## config.mk

```make
export PLATFORM = ihp-sg13g2
export DESIGN_NAME = config_spi_loader_flat
export DESIGN_NICKNAME = d
export VERILOG_FILES = /design/src/rtl/config_spi_loader_pkg.sv /design/src/rtl/config_spi_loader_if.sv /design/src/rtl/config_spi_loader_sync_edge_detect.sv /design/src/rtl/config_spi_loader.sv /design/src/flat_wrapper.sv
export SDC_FILE = /design/constraint.sdc
export NUM_CORES = 1
export LEC_CHECK = 0
export BUFFER_PORTS_ARGS = -buffer_cell sg13g2_buf_2
export CAP_MARGIN = 20
export CORE_AREA = 22 22 85 88
export DETAILED_ROUTE_END_ITERATION = 10
export DIE_AREA = 0 0 107 110
export PLACE_DENSITY_LB_ADDON = 0.25
export REMOVE_ABC_BUFFERS = 1
export SLEW_MARGIN = 0
export SYNTH_ARGS = -nofsm -noshare
export SYNTH_HDL_FRONTEND = slang
export SYNTH_SLANG_ARGS = --single-unit
```

## constraint.sdc

```tcl
create_clock -name clk -period 2.3 [get_ports clk]
set_clock_uncertainty 0.2 [all_clocks]
set_input_delay 0.345 -clock clk [delete_from_list [all_inputs] [get_ports clk]]
set_output_delay 0.345 -clock clk [all_outputs]
set_load 0.05 [all_outputs]
```

## src/rtl/config_spi_loader_pkg.sv

```systemverilog
// Shared configuration-path definitions: frame length of the configuration store
// and the loader state encoding.
package config_spi_loader_pkg;

    // Width of the configuration shift register; one valid frame carries this many bits.
    localparam int ConfigFrameBits = 5;

    typedef enum logic {
        IDLE   = 1'b0,
        ACTIVE = 1'b1
    } state_e;

endpackage

```

## src/rtl/config_spi_loader_if.sv

```systemverilog
// Pin-side SPI signals plus the strobe/status signals toward the configuration store.
interface config_spi_loader_if;
    logic sclk;
    logic csN;
    logic mosi;
    logic miso;
    logic misoOe;
    logic serialEn;
    logic serialIn;
    logic serialOut;
    logic busy;
    logic frameDone;
    logic frameError;

    // The loader drives the strobes and status; pins and store drive the rest.
    modport master (
        input  sclk, csN, mosi, serialOut,
        output miso, misoOe, serialEn, serialIn, busy, frameDone, frameError
    );

    modport slave (
        output sclk, csN, mosi, serialOut,
        input  miso, misoOe, serialEn, serialIn, busy, frameDone, frameError
    );
endinterface

```

## src/rtl/config_spi_loader_sync_edge_detect.sv

```systemverilog
// Multi-flop synchroniser for one asynchronous pin with registered rise/fall events.
module sync_edge_detect #(
    parameter int   SyncStages = 2,
    parameter logic IdleVal    = 1'b0
) (
    input  logic clk,
    input  logic reset_n,
    input  logic d_i,
    output logic sync_o,
    output logic rise_o,
    output logic fall_o
);

    logic [SyncStages-1:0] chain_q;
    logic                  prev_q;
    logic                  rise_q;
    logic                  fall_q;

    // Events are registered so every event lands one cycle after the sync output changes.
    always_ff @(posedge clk or negedge reset_n) begin
        if (!reset_n) begin
            chain_q <= {SyncStages{IdleVal}};
            prev_q  <= IdleVal;
            rise_q  <= 1'b0;
            fall_q  <= 1'b0;
        end else begin
            chain_q <= {chain_q[SyncStages-2:0], d_i};
            prev_q  <= chain_q[SyncStages-1];
            rise_q  <= chain_q[SyncStages-1] & ~prev_q;
            fall_q  <= ~chain_q[SyncStages-1] & prev_q;
        end
    end

    assign sync_o = chain_q[SyncStages-1];
    assign rise_o = rise_q;
    assign fall_o = fall_q;

endmodule

```

## src/rtl/config_spi_loader.sv

```systemverilog
// SPI mode-0 front-end that turns pin-level shifts into single-cycle store strobes
// and reports whether each chip-select frame carried exactly one store-width of bits.
module config_spi_loader
    import config_spi_loader_pkg::*;
#(
    parameter int FrameBits  = ConfigFrameBits,
    parameter int SyncStages = 2
) (
    input  logic                 clk,
    input  logic                 reset_n,
    config_spi_loader_if.master  bus
);

    localparam int CountWidth = $clog2(FrameBits + 2);
    localparam logic [CountWidth-1:0] FrameCount = CountWidth'(FrameBits);

    logic sclkSyncUnused;
    logic rise;
    logic fall;
    logic csS;
    logic start;
    logic stop;

    logic [SyncStages-1:0] mosiSync_q;
    logic                  mosiAl_q;

    state_e                state_q,      state_d;
    logic [CountWidth-1:0] bitCount_q,   bitCount_d;
    logic                  miso_q,       miso_d;
    logic                  serialEn_q,   serialEn_d;
    logic                  serialIn_q,   serialIn_d;
    logic                  frameDone_q,  frameDone_d;
    logic                  frameError_q, frameError_d;

    sync_edge_detect #(
        .SyncStages (SyncStages),
        .IdleVal    (1'b0)
    ) u_sclk_sync (
        .clk     (clk),
        .reset_n (reset_n),
        .d_i     (bus.sclk),
        .sync_o  (sclkSyncUnused),
        .rise_o  (rise),
        .fall_o  (fall)
    );

    // A falling chip select starts a frame, a rising one ends it.
    sync_edge_detect #(
        .SyncStages (SyncStages),
        .IdleVal    (1'b1)
    ) u_cs_sync (
        .clk     (clk),
        .reset_n (reset_n),
        .d_i     (bus.csN),
        .sync_o  (csS),
        .rise_o  (stop),
        .fall_o  (start)
    );

    // mosi gets one extra flop so its value lines up with the registered sclk rise event.
    always_ff @(posedge clk or negedge reset_n) begin
        if (!reset_n) begin
            mosiSync_q <= '0;
            mosiAl_q   <= 1'b0;
        end else begin
            mosiSync_q <= {mosiSync_q[SyncStages-2:0], bus.mosi};
            mosiAl_q   <= mosiSync_q[SyncStages-1];
        end
    end

    always_ff @(posedge clk or negedge reset_n) begin
        if (!reset_n) begin
            state_q      <= IDLE;
            bitCount_q   <= '0;
            miso_q       <= 1'b0;
            serialEn_q   <= 1'b0;
            serialIn_q   <= 1'b0;
            frameDone_q  <= 1'b0;
            frameError_q <= 1'b0;
        end else begin
            state_q      <= state_d;
            bitCount_q   <= bitCount_d;
            miso_q       <= miso_d;
            serialEn_q   <= serialEn_d;
            serialIn_q   <= serialIn_d;
            frameDone_q  <= frameDone_d;
            frameError_q <= frameError_d;
        end
    end

    always_comb begin
        state_d      = state_q;
        bitCount_d   = bitCount_q;
        miso_d       = miso_q;
        serialEn_d   = 1'b0;
        serialIn_d   = serialIn_q;
        frameDone_d  = 1'b0;
        frameError_d = frameError_q;

        unique case (state_q)
            IDLE: begin
                if (start) begin
                    state_d      = ACTIVE;
                    bitCount_d   = '0;
                    frameError_d = 1'b0;
                    miso_d       = bus.serialOut;
                    // An edge arriving together with start is the frame's first bit.
                    if (rise && !csS) begin
                        serialEn_d = 1'b1;
                        serialIn_d = mosiAl_q;
                        bitCount_d = CountWidth'(1);
                    end
                end
            end
            ACTIVE: begin
                if (stop) begin
                    state_d = IDLE;
                    if (bitCount_q == FrameCount) begin
                        frameDone_d = 1'b1;
                    end else begin
                        frameError_d = 1'b1;
                    end
                end else begin
                    if (rise && !csS) begin
                        serialEn_d = 1'b1;
                        serialIn_d = mosiAl_q;
                        if (bitCount_q != '1) begin
                            bitCount_d = bitCount_q + CountWidth'(1);
                        end
                    end
                    // The store has already shifted, so this presents the next MSB.
                    if (fall) begin
                        miso_d = bus.serialOut;
                    end
                end
            end
            default: state_d = IDLE;
        endcase
    end

    assign bus.miso       = miso_q;
    assign bus.misoOe     = (state_q == ACTIVE);
    assign bus.busy       = (state_q == ACTIVE);
    assign bus.serialEn   = serialEn_q;
    assign bus.serialIn   = serialIn_q;
    assign bus.frameDone  = frameDone_q;
    assign bus.frameError = frameError_q;

endmodule
```

## src/flat_wrapper.sv

```systemverilog
// flat-port wrapper written by rule: the top's interface ports become plain ports
module config_spi_loader_flat import config_spi_loader_pkg::*;
#(
    parameter int FrameBits  = ConfigFrameBits,
    parameter int SyncStages = 2
)
  (clk, reset_n, bus_sclk, bus_csN, bus_mosi, bus_serialOut, bus_miso, bus_misoOe, bus_serialEn, bus_serialIn, bus_busy, bus_frameDone, bus_frameError);
  config_spi_loader_if bus_i ();
  input  logic clk;
  input  logic reset_n;
  input wire logic [$bits(bus_i.sclk)-1:0] bus_sclk;
  input wire logic [$bits(bus_i.csN)-1:0] bus_csN;
  input wire logic [$bits(bus_i.mosi)-1:0] bus_mosi;
  input wire logic [$bits(bus_i.serialOut)-1:0] bus_serialOut;
  output wire logic [$bits(bus_i.miso)-1:0] bus_miso;
  output wire logic [$bits(bus_i.misoOe)-1:0] bus_misoOe;
  output wire logic [$bits(bus_i.serialEn)-1:0] bus_serialEn;
  output wire logic [$bits(bus_i.serialIn)-1:0] bus_serialIn;
  output wire logic [$bits(bus_i.busy)-1:0] bus_busy;
  output wire logic [$bits(bus_i.frameDone)-1:0] bus_frameDone;
  output wire logic [$bits(bus_i.frameError)-1:0] bus_frameError;
  assign bus_i.sclk = bus_sclk;
  assign bus_i.csN = bus_csN;
  assign bus_i.mosi = bus_mosi;
  assign bus_i.serialOut = bus_serialOut;
  assign bus_miso = bus_i.miso;
  assign bus_misoOe = bus_i.misoOe;
  assign bus_serialEn = bus_i.serialEn;
  assign bus_serialIn = bus_i.serialIn;
  assign bus_busy = bus_i.busy;
  assign bus_frameDone = bus_i.frameDone;
  assign bus_frameError = bus_i.frameError;
  config_spi_loader #(.FrameBits(FrameBits), .SyncStages(SyncStages)) u_core (.clk(clk), .reset_n(reset_n), .bus(bus_i));
endmodule
```

# Word level (Yosys, flattened, before mapping)
# Index checks and enable logic that the tools add are counted.
# W data, S select, Z words.
[totals]
regBits = 22
output_inout_bits = 7
word_cells = 70
[classes]
n_addsub = 1
n_eq_ne = 9
mux = 28
n_bitwise = 9
n_reduce_logical = 6
[ops]
columns = ["operator", "n"]
rows = [
  ["$mux W1", 18],
  ["$ne A2 B2 Y1 const B", 7],
  ["$mux W3", 4],
  ["$pmux W1 S2", 5],
  ["$pmux W3 S2", 1],
  ["$reduce_and A3 Y1", 2],
  ["$not A1 Y1", 5],
  ["$and A1 B1 Y1", 4],
  ["$reduce_and A4 Y1", 1],
  ["$add A3 B1 Y3 const B", 1],
  ["$eq A3 B3 Y1 const B", 1],
  ["$ne A3 B3 Y1 const B", 1],
  ["$reduce_and A2 Y1", 1],
  ["$logic_and A1 B1 Y1", 1],
  ["$logic_not A1 Y1", 1],
]

# Longest topological paths before layout
# Gate-level depths: netlist of the first run.
[logic_depth]
depth_word = 5
ltp_mapped = 3

# By module
# Synthesis of the first run repeated with hierarchy kept, for this count alone.
[hier_totals]
cells_unflattened = 62
hier_area_um2 = 1458.8
[by_module_without_submodules]
columns = ["mod", "n_inst", "cells_each", "area_each_um2", "seq_area_each_um2"]
rows = [
  ["config_spi_loader", 1, 46, 914.5, 587.9],
  ["sync_edge_detect at u_core.u_cs_sync", 1, 9, 281.2, 244.9],
  ["sync_edge_detect at u_core.u_sclk_sync", 1, 7, 263.1, 244.9],
]

# Worst setup path before layout of the first run
# OpenSTA, ideal clock, no wires.
[synth_path]
path_type = "reg2out"
startpoint = "register u_core.state_q (netlist: u_core.bus.busy)"
endpoint = "output port bus_misoOe"
t_arrival_ps = 625
t_required_ps = 1755
path_slack_ps = 1130
stages_incl_launch_ff = 2
n_path_buf = 1
cell_sequence = "dfrbpq_1 buf_1"
[synth_lines]
columns = ["element", "line", "text"]
rows = [
  ["start, declared", "config_spi_loader.sv:27", "state_e state_q, state_d;"],
  ["start signal, assigned", "config_spi_loader.sv:81", "state_q <= state_d;"],
  ["end, declared", "flat_wrapper.sv:16", "output wire logic [$bits(bus_i.misoOe)-1:0] bus_misoOe;"],
]
# No word-level cell between the ends.

# Final worst setup path of the first run
[layout_path]
startpoint = "register u_core.state_q (netlist: u_core.bus.busy)"
endpoint = "register u_core.bitCount_q[1]"
[layout_between]
elab_chain_cells = 3
elab_cells_between_ends = 7
cone_classes = "eq/ne (4); mux (1); bitwise (1); reduce/logical (1)"
[layout_rtl]
columns = ["element", "line", "text"]
rows = [
  ["$not A1 Y1", "n/a", ""],
  ["$ne A2 B2 Y1 (no line)", "n/a", ""],
  ["$reduce_and A4 Y1 (no line)", "n/a", ""],
  ["end signal, assigned", "config_spi_loader.sv:82", "bitCount_q <= bitCount_d;"],
  ["end, declared", "config_spi_loader.sv:28", "logic [CountWidth-1:0] bitCount_q, bitCount_d;"],
]
# Several ways; a longest one is shown, not always the timed one.
# A chain may end at the register's enable or synchronous reset.

==> flow_metrics.tcl, run 1 <==
set metrics [dict create \
    rsz0062_at_grt "no" \
    grt_util_all_layers_pct 2.81 \
    drive_gt1_share_pct 24.1 \
    power_density_nw_per_um2 482 \
    grt_pass1_vias 518 \
    whs_path_depth 0 \
    placed_cells 75 \
    r2r_slack_ns 1.17 \
    diodes 0 \
    wl_per_cell_um 23.4 \
    end_kind "flop" \
    clk_path_buf_depth 2 \
    synth_area_um2 1440 \
    io_pins 13 \
    postPlaceCellArea_um2 1570 \
    path_clk_slew_ns 0.07 \
    syn_to_final_growth_pct 14.1 \
    cp.arrival_ns 0.98 \
    synth_seq_cells 22 \
    crit_slowest_cell "dfrbpq_1" \
    postSynthAreaPerCell_um2 24.0 \
    drc 0 \
    synth_ff_type "dfrbpq_1" \
    r2r_cells 4 \
    slowest_delay_ns 0.20 \
    die-area_um2 11800 \
    r2r-start "u_core.bus.busy$_DFF_PN0_" \
    synth_top_cell_by_area "dfrbpq_1" \
    stdcell_count 83 \
    cp-start-kind "flop" \
    fp-row-count 17 \
    muxShareOfSynthArea_pct 2.52 \
    drt_wl_total_um 1950 \
    timing.critical_path.cells "buf_1 -> nand2_1 -> and3_2 -> a221oi_1" \
    path_delay_family "simple AND/OR/NAND/NOR gates" \
    grt_pass1_wl_um 3350 \
    nWellTaps 0 \
    path_depth 4 \
    die_h_um 110 \
    fmax_ghz 0.888 \
    synthTopCellsByArea "dfrbpq_1, a21oi_1, nor2b_1" \
    vias 455 \
    critical_path_buf_inv_count 1 \
    totalPowerFinal_uw 792 \
    layout_worst_path_cycle_share_pct 49.0 \
    synth.most_common_cell "dfrbpq_1" \
    cap_violations 0 \
    fin_nets 89 \
    synthXorXnorAreaFrac_pct 0 \
    hold_violations 0 \
    setup_tns_ns 0 \
    holdPathEnd "u_core.mosiSync_q[1]$_DFF_PN0_" \
    drt_iter0_drc 39 \
    final_area_um2 1640 \
    grt_max_degree 9 \
    drt-pass1-iter-count 4 \
    fill_cells 249 \
    min-delay-path-class "flop to flop" \
    path_max_fanout 8 \
    start_util_pct 35.7 \
    io_buffers 12 \
    critPathKind "flop to flop" \
    crit_required_ns 2.16 \
    core_um2 4040 \
    cts_resized 0 \
    cts_root_buffer "buf_2" \
    setup_viol 0 \
    globalplace.congestion 0.473 \
    synthTopCellsByCount "dfrbpq_1, a21oi_1, inv_1, nor2b_1" \
    p_leak_uw 0.157 \
    synth_top_area_share_pct 74.8 \
    antenna_found_initial 0 \
    hold_start "u_core.mosiSync_q[0]$_DFF_PN0_" \
    drv_fanout 0 \
    synth_compound_area_share_pct 6.17 \
    cts_buffers 5 \
    ys_seq_area_share_pct 74.8 \
    dp_hpwl_um 1490 \
    clock_latency_ns 0.20 \
    cts.sinks 22 \
    antenna_left 0 \
    h-tree-depth 2 \
    ir_drop_mv 2.17 \
    fin_crit_ns 1.13 \
    ys_types 20 \
    r2r_end "u_core.bitCount_q[1]$_DFFE_PN0P_" \
    die_w_um 107 \
    syn_inst 60 \
    status "finished clean" \
    synth-simple-area-share_pct 13.7 \
    relSlewSlack_pct 92.8 \
    cts_tree "built" \
    viasPerCell 5.48 \
    grt_overflow 0 \
    tightestPinTransition_ns 0.181 \
    synth_comb_area_leader "simple AND/OR/NAND/NOR gates" \
    finalMaxSlewViolations 0 \
    ys_warn_count 1 \
]
==> final cells by class <==
class / count / area [µm²] / area share, %
Timing Repair Buffer: 17 / 154 / 9.38
Sequential cell: 22 / 1080 / 65.6
Inverter: 6 / 32.7 / 1.99
Multi-Input combinational cell: 31 / 323 / 19.6
Clock buffer: 5 / 45.4 / 2.76
Clock inverter: 2 / 10.9 / 0.662
==> flip-flops by register name (all words and copies together), names as in the netlist, 2 cells and up <==
| signal | count |
|---|---|
| u_core.u_cs_sync.chain_q | 2 |
| u_core.mosiSync_q | 2 |
| u_core.u_sclk_sync.chain_q | 2 |
| u_core.bitCount_q | 3 |
==> through the flow <==
stage               utilization (%)  setup WS (ns)  hold slack (ns)
floorplan                         -          0.958          -0.0164
global route                   40.7           1.04          0.00386
finish                         40.7           1.17          0.00301
detailed placement             38.9           1.05          -0.0158
global placement               38.9           1.06          -0.0159
CTS                            40.7           1.16          0.00419
==> worst register-to-register path: cells and delay by family, from the launching register on <==
family | cells | stage delay (ns)
AOI/OAI and AO/OA | 1 | 0.13
and+or+nand+nor | 2 | 0.31
DFF | 1 | 0.20
buffers and inverters | 1 | 0.15
==> report_power, final <==
| part | internal, µW | total (µW) | switching (µW) |
|---|---|---|---|
| Sequential | 551 | 564 | 13.3 |
| Clock | 46.0 | 124 | 77.8 |
| Combinational | 36.3 | 104 | 67.3 |
==> logic make-up after synthesis <==
| family | count (synthesis) |
|---|---|
| DFF | 22 |
| and+or+nand+nor | 20 |
| AOI/OAI and AO/OA | 9 |
| buffers and inverters | 7 |
| muxes | 2 |
==> layout by cell type, fill, tap and decap left out, drive strengths merged <==
master	n
a21oi	7
a221oi	1
a22oi	1
and2	2
and3	2
and4	1
buf	21
dfrbpq	22
dlygate4sd3	1
inv	8
mux2	2
nand2	2
nand2b	1
nand3b	1
nand4	2
nor2	2
nor2b	5
nor3	1
or2	1
==> worst max path at each step <==
stage / start / endpoint / slack [ns]
final: u_core.bus.busy$_DFF_PN0_ / u_core.bitCount_q[1]$_DFFE_PN0P_ / 1.17
after detailed placement: reset_n / u_core.u_cs_sync.prev_q$_DFF_PN1_ / 1.05
after floorplan: u_core.bus.busy$_DFF_PN0_ / u_core.bus.serialIn$_DFFE_PN0P_ / 0.96
after CTS: u_core.bus.busy$_DFF_PN0_ / u_core.bitCount_q[1]$_DFFE_PN0P_ / 1.16
after global placement: reset_n / u_core.u_cs_sync.prev_q$_DFF_PN1_ / 1.06
after global routing: u_core.bus.busy$_DFF_PN0_ / u_core.bitCount_q[1]$_DFFE_PN0P_ / 1.04
==> repair_timing <==
| action | in CTS | in global routing |
|---|---|---|
| hold endpoints to repair | 1 | 0 |
| setup buffers | 0 | 0 |
| hold buffers | 1 | 0 |
==> per-layer routing <==
metal   vias up  wire length [µm]  part of all wire, %  GRT usage [%]
Metal2      186              1060                   54           7.11
Metal4        0                 3                 0.15              0
Metal3        2               884                   45           4.43
Metal1      267                 -                    -              -
Metal5        -                 0                    0              0
(Power assumes the default switching activity.)
==> run 2: changes to the inputs <==
--- a/config.mk
+++ b/config.mk
@@ -5,6 +5,7 @@
 export SDC_FILE = /design/constraint.sdc
 export NUM_CORES = 1
 export LEC_CHECK = 0
+export ABC_AREA = 1
 export BUFFER_PORTS_ARGS = -buffer_cell sg13g2_buf_2
 export CAP_MARGIN = 20
 export CORE_AREA = 22 22 85 88
==> constraint.sdc (replaced) <==
create_clock -name clk -period 1 [get_ports clk]
set_clock_uncertainty 0.2 [all_clocks]
set_input_delay 0.15 -clock clk [delete_from_list [all_inputs] [get_ports clk]]
set_output_delay 0.15 -clock clk [all_outputs]
set_load 0.05 [all_outputs]
==> flow_metrics.tcl, run 2 <==
set metrics [dict create \
    status "complete, but fails checks" \
    violations "negative setup slack" \
    fp-row-count 17 \
    grt_max_degree 9 \
    grt_overflow 0 \
    drive_gt1_share_pct 31.1 \
    synth_area_um2 1470 \
    layout_worst_path_cycle_share_pct 103 \
    ir_drop_mv 9.57 \
    end_kind "flop" \
    cts.sinks 22 \
    drt_wl_total_um 2060 \
    viasPerCell 4.95 \
    slowest_delay_ns 0.21 \
    critPathLaunch "u_core.bus.busy$_DFF_PN0_" \
    synth_top_cell_by_area "dfrbpq_1" \
    whs_ns 0.000812 \
    r2r_slack_ns -0.03 \
    synthTopCellsByCount "dfrbpq_1, nand2_1, inv_1, nand3_1" \
    cp-start-kind "flop" \
    setup_ws_ns -0.0326 \
    drv_fanout 0 \
    setup_viol 3 \
    syn_to_final_growth_pct 28.3 \
    synth_seq_cells 22 \
    wl_per_cell_um 19.5 \
    combPwrFrac_pct 19.2 \
    fin_nets 112 \
    timing.critical_path.cells "buf_8 -> inv_8 -> nand2_2 -> nand2_2 -> nand3_1 -> buf_1 -> nand2_2 -> nand2_2 -> nand2_2" \
    clk_path_buf_depth 2 \
    syn_inst 69 \
    p_leak_uw 0.148 \
    hold_start "u_core.u_sclk_sync.chain_q[0]$_DFF_PN0_" \
    vias 525 \
    synth-simple-area-share_pct 18.4 \
    grt_util_all_layers_pct 2.83 \
    synth.most_common_cell "dfrbpq_1" \
    critPathKind "flop to flop" \
    grt_pass1_wl_um 3430 \
    relSlewSlack_pct 93.4 \
    cts_tree "built" \
    internal_power_uw 1580 \
    die_h_um 110 \
    diodes 0 \
    clock_latency_ns 0.19 \
    switchingPower_uw 440 \
    path_delay_family "simple AND/OR/NAND/NOR gates" \
    drt_iter0_drc 57 \
    io_buffers 12 \
    h-tree-depth 2 \
    synth_ff_type "dfrbpq_1" \
    drt-pass1-iter-count 4 \
    ys_seq_area_share_pct 73.5 \
    synthXorXnorAreaFrac_pct 0 \
    cts_buffers 5 \
    crit_slowest_cell "dfrbpq_2" \
    synthTopCellsByArea "dfrbpq_1, nand2_1, nand3_1" \
    power_density_nw_per_um2 1070 \
    synth_comb_area_leader "simple AND/OR/NAND/NOR gates" \
    die-area_um2 11800 \
    ys_warn_count 1 \
    core_um2 4040 \
    r2r-start "u_core.bus.busy$_DFF_PN0_" \
    wl_metal3_um 835 \
    synth_top_area_share_pct 73.5 \
    seq_power_share_pct 66.7 \
    dp_hpwl_um 1460 \
    placed_cells 90 \
    critical_path_buf_inv_count 3 \
    top_layer "Metal4" \
    cap_violations 0 \
    drc 0 \
    wl_metal4_um 3 \
    swShare_pct 21.8 \
    layout_commonest_cell "dfrbpq_1" \
    cp.arrival_ns 0.92 \
    ys_types 12 \
    finalMaxSlewViolations 0 \
    synth_compound_area_share_pct 3.71 \
    p_clk_share_pct 14.1 \
    hold_violations 0 \
    rsz0062_at_grt "yes" \
    antenna_found_initial 0 \
    stdcell_count 106 \
    min-delay-path-class "flop to flop" \
    nWellTaps 0 \
    wl_metal2_um 1230 \
    cts_root_buffer "buf_2" \
    crit_top_cell "nand2_2" \
    die_w_um 107 \
    fmax_ghz 0.968 \
    antenna_left 0 \
    path_clk_slew_ns 0.07 \
    final_cell_mix "dfrbpq_1, buf_2, nand2_1" \
    start_util_pct 36.3 \
    crit_required_ns 0.88 \
    muxShareOfSynthArea_pct 0 \
    tightestPinTransition_ns 0.165 \
    globalplace.congestion 0.472 \
    largest_register_ff_count 3 \
    fin_crit_ns 1.03 \
    grt_pass1_vias 586 \
    io_pins 13 \
    path_max_fanout 3 \
    final_core_util_pct 46.6 \
    postSynthAreaPerCell_um2 21.2 \
    largest_register "u_core.bitCount_q" \
]
## run 2: final timing paths
check,to,depth (start not counted)
worst max-delay path,u_core.bitCount_q[2]$_DFFE_PN0P_,9
worst min-delay path,u_core.u_sclk_sync.chain_q[1]$_DFF_PN0_,0
worst max register to register,u_core.bitCount_q[2]$_DFFE_PN0P_,9
worst min register to register,u_core.u_sclk_sync.chain_q[1]$_DFF_PN0_,0
max in group asynchronous,u_core.bus.frameDone$_DFF_PN0_,3
min in group asynchronous,u_core.u_sclk_sync.prev_q$_DFF_PN0_,2
## run 2: kinds of logic after synthesis
| family | count (synthesis) |
|---|---|
| compound gates | 6 |
| buf+inv | 9 |
| flops | 22 |
| simple gates | 32 |
## run 2: metal layers
layer / global-route usage [%] / vias up
Metal1: - / 309
Metal2: 7.19 / 214
Metal3: 4.43 / 2
Metal4: 0 / 0
Metal5: 0 / -
## run 2: repair_timing
item                       4_1_cts  5_1_grt
hold buffers                     5        0
gates resized for setup          7        5
setup buffers                    3        1
setup endpoints to repair        7        7
pin swaps                        3        2
hold endpoints to repair         8        0
## run 2: metrics by stage
stage / TNS, ns / power, µW / worst slack [ns] / cell area (µm²)
detailed placement: -0.0605 / 1680 / -0.0238 / 1640
finish: -0.0876 / 2020 / -0.0326 / 1880
global placement: 0 / 1680 / 0.00774 / 1640
CTS: -0.00461 / 2020 / -0.00218 / 1860
global route: -0.514 / 2090 / -0.103 / 1880
floorplan: -1.79 / 1570 / -0.333 / 1460
## run 2: final cells by class
class	instances	area, µm²
clock buffer	5	45.4
multi-input combinational	38	343
sequential	22	1080
timing repair buffer	31	347
inverter	8	56.2
clock inverter	2	10.9
fill	234	2160
## run 2: worst reg2reg max path, stage by stage (launching register included)
cell and delay [ns]:
dfrbpq_2 0.21, buf_8 0.08, inv_8 0.02, nand2_2 0.04, nand2_2 0.04, nand3_1 0.09
buf_1 0.09, nand2_2 0.05, nand2_2 0.05, nand2_2 0.03
## run 2: power groups by stage
stage          clock network (µW)  registers [µW]  logic [µW]
2_1_floorplan                   0            1470        96.3
3_3_place_gp                    0            1370         313
3_5_place_dp                    0            1370         316
4_1_cts                       298            1340         379
5_1_grt                       322            1350         421
6_report                      285            1340         388
==> run 3: changes to the inputs <==
--- a/config.mk
+++ b/config.mk
@@ -9,6 +9,7 @@
 export BUFFER_PORTS_ARGS = -buffer_cell sg13g2_buf_2
 export CAP_MARGIN = 20
 export CORE_AREA = 22 22 85 88
+export CTS_CLUSTER_DIAMETER = 40
 export DETAILED_ROUTE_END_ITERATION = 10
 export DIE_AREA = 0 0 107 110
 export PLACE_DENSITY_LB_ADDON = 0.25
@@ -17,3 +18,4 @@
 export SYNTH_ARGS = -nofsm -noshare
 export SYNTH_HDL_FRONTEND = slang
 export SYNTH_SLANG_ARGS = --single-unit
+export TNS_END_PERCENT = 5
==> flow_metrics.tcl, run 3 (same netlist as run 2, synthesis figures left out) <==
set metrics [dict create \
    die-area_um2 11800 \
    min-delay-path-class "flop to flop" \
    die_h_um 110 \
    fill_cells 235 \
    syn_to_final_growth_pct 27.6 \
    crit_top_cell "nand2_2" \
    core_um2 4040 \
    critPathKind "flop to flop" \
    start_util_pct 36.3 \
    wl_metal2_um 1190 \
    finalMaxSlewViolations 0 \
    layout_worst_path_cycle_share_pct 102 \
    hold_start "u_core.u_sclk_sync.chain_q[0]$_DFF_PN0_" \
    rsz0062_at_grt "yes" \
    wl_metal4_um 0 \
    combPwrFrac_pct 18.9 \
    antenna_found_initial 0 \
    swShare_pct 21.5 \
    relSlewSlack_pct 94.6 \
    r2r-start "u_core.bus.busy$_DFF_PN0_" \
    top_layer "Metal3" \
    stdcell_count 107 \
    setup_viol 3 \
    tightestPinTransition_ns 0.136 \
    largest_register "u_core.bitCount_q" \
    fin_crit_ns 1.02 \
    path_clk_slew_ns 0.07 \
    cts.sinks 22 \
    fmax_ghz 0.985 \
    crit_required_ns 0.88 \
    largest_register_ff_count 3 \
    dp_hpwl_um 1460 \
    crit_slowest_cell "dfrbpq_2" \
    drt_wl_total_um 2010 \
    end_kind "flop" \
    cts_buffers 5 \
    viasPerCell 4.79 \
    placed_cells 90 \
    ir_drop_mv 9.81 \
    grt_max_degree 9 \
    die_w_um 107 \
    diodes 0 \
    pre_cts_slack_ns -0.0238 \
    grt_util_all_layers_pct 2.79 \
    vias 512 \
    p_leak_uw 0.148 \
    fin_nets 113 \
    internal_power_uw 1580 \
    critPathLaunch "u_core.bus.busy$_DFF_PN0_" \
    cp.arrival_ns 0.90 \
    drt_iter0_drc 55 \
    wl_metal3_um 817 \
    fp-row-count 17 \
    drc 0 \
    layout_commonest_cell "dfrbpq_1" \
    hold_violations 0 \
    grt_pass1_vias 578 \
    io_buffers 12 \
    setup_ws_ns -0.0157 \
    p_clk_share_pct 14.1 \
    antenna_left 0 \
    seq_power_share_pct 67.0 \
    cts_tree "built" \
    nWellTaps 0 \
    wl_per_cell_um 18.8 \
    power_density_nw_per_um2 1070 \
    drt-pass1-iter-count 3 \
    grt_overflow 0 \
    slowest_delay_ns 0.21 \
    final_core_util_pct 46.3 \
    path_max_fanout 4 \
    switchingPower_uw 431 \
    io_pins 13 \
    final_cell_mix "dfrbpq_1, buf_2, nand2_1" \
    drv_fanout 0 \
    grt_pass1_wl_um 3380 \
    cp-start-kind "flop" \
    timing.critical_path.cells "buf_8 -> inv_8 -> nand2_2 -> nand2_2 -> nand3_1 -> buf_2 -> nand2_2 -> nand2_1 -> nand2_1" \
    status "complete, but fails checks" \
    clock_latency_ns 0.19 \
    drive_gt1_share_pct 26.2 \
    globalplace.congestion 0.472 \
    h-tree-depth 2 \
    cts_root_buffer "buf_2" \
    cap_violations 0 \
    violations "negative setup slack" \
    clk_path_buf_depth 2 \
]
[run 3: cell types whose count changed in the layout (fill, tap and decap cells not counted)]
| cell | previous run | this run |
|---|---|---|
| buf_1 | 8 | 9 |
| nand2_1 | 11 | 16 |
| nand2_2 | 8 | 3 |
[run 3: what timing repair did]
action,CTS,global route
pin swaps,0,1
hold buffers,5,0
cloned,0,0
setup buffers,2,3
hold endpoints to repair,8,0
gates resized for setup,6,2
endpoints found under the setup margin,7,8
[run 3: routing by layer]
metal	track usage (%)	up-vias
Metal1	-	311
Metal2	7.07	201
Metal3	4.39	0
Metal4	0	0
Metal5	0	-
[run 3: worst max-delay path: cells and delay by family (launching register included)]
family                 cells  cell delay, ns
DFF                        1            0.21
buffers and inverters      3            0.20
and+or+nand+nor            6            0.29
[run 3: worst paths after layout]
check	endpoint	slack (ns)	cells after the start
hold / removal	u_core.u_sclk_sync.chain_q[1]$_DFF_PN0_	0.0008	0
min in group asynchronous	u_core.u_sclk_sync.prev_q$_DFF_PN0_	0.33	2
setup reg to reg	u_core.bitCount_q[1]$_DFFE_PN0P_	-0.02	9
setup / recovery	u_core.bitCount_q[1]$_DFFE_PN0P_	-0.02	9
max in group asynchronous	u_core.bus.frameDone$_DFF_PN0_	0.06	3
hold reg to reg	u_core.u_sclk_sync.chain_q[1]$_DFF_PN0_	0.0008	0
[run 3: metrics by stage]
stage          hold slack (ns)  total power [µW]  TNS (ns)  cell area, µm²
6_report              0.000819              2010   -0.0383            1870
5_1_grt                0.00805              2090    -0.413            1870
4_1_cts                0.00215              2020   -0.0451            1850
3_5_place_dp           -0.0158              1680   -0.0605            1640
3_3_place_gp           -0.0161              1680         0            1640
2_1_floorplan          -0.0178              1570     -1.79            1460
[run 3: layout make-up]
type	count	area (µm²)	share of cell area, %
sequential	22	1080	57.7
timing repair buffer	32	354	18.9
multi-input combinational	38	325	17.4
inverter	8	56.2	3.01
clock buffer	5	45.4	2.42
clock inverter	2	10.9	0.582
[run 3: power groups by stage]
stage	Sequential, µW	Clock, µW	Combinational, µW
3_5_place_dp	1370	0	316
5_1_grt	1350	322	413
6_report	1340	284	379
4_1_cts	1340	298	375
2_1_floorplan	1470	0	96.3
3_3_place_gp	1370	0	313
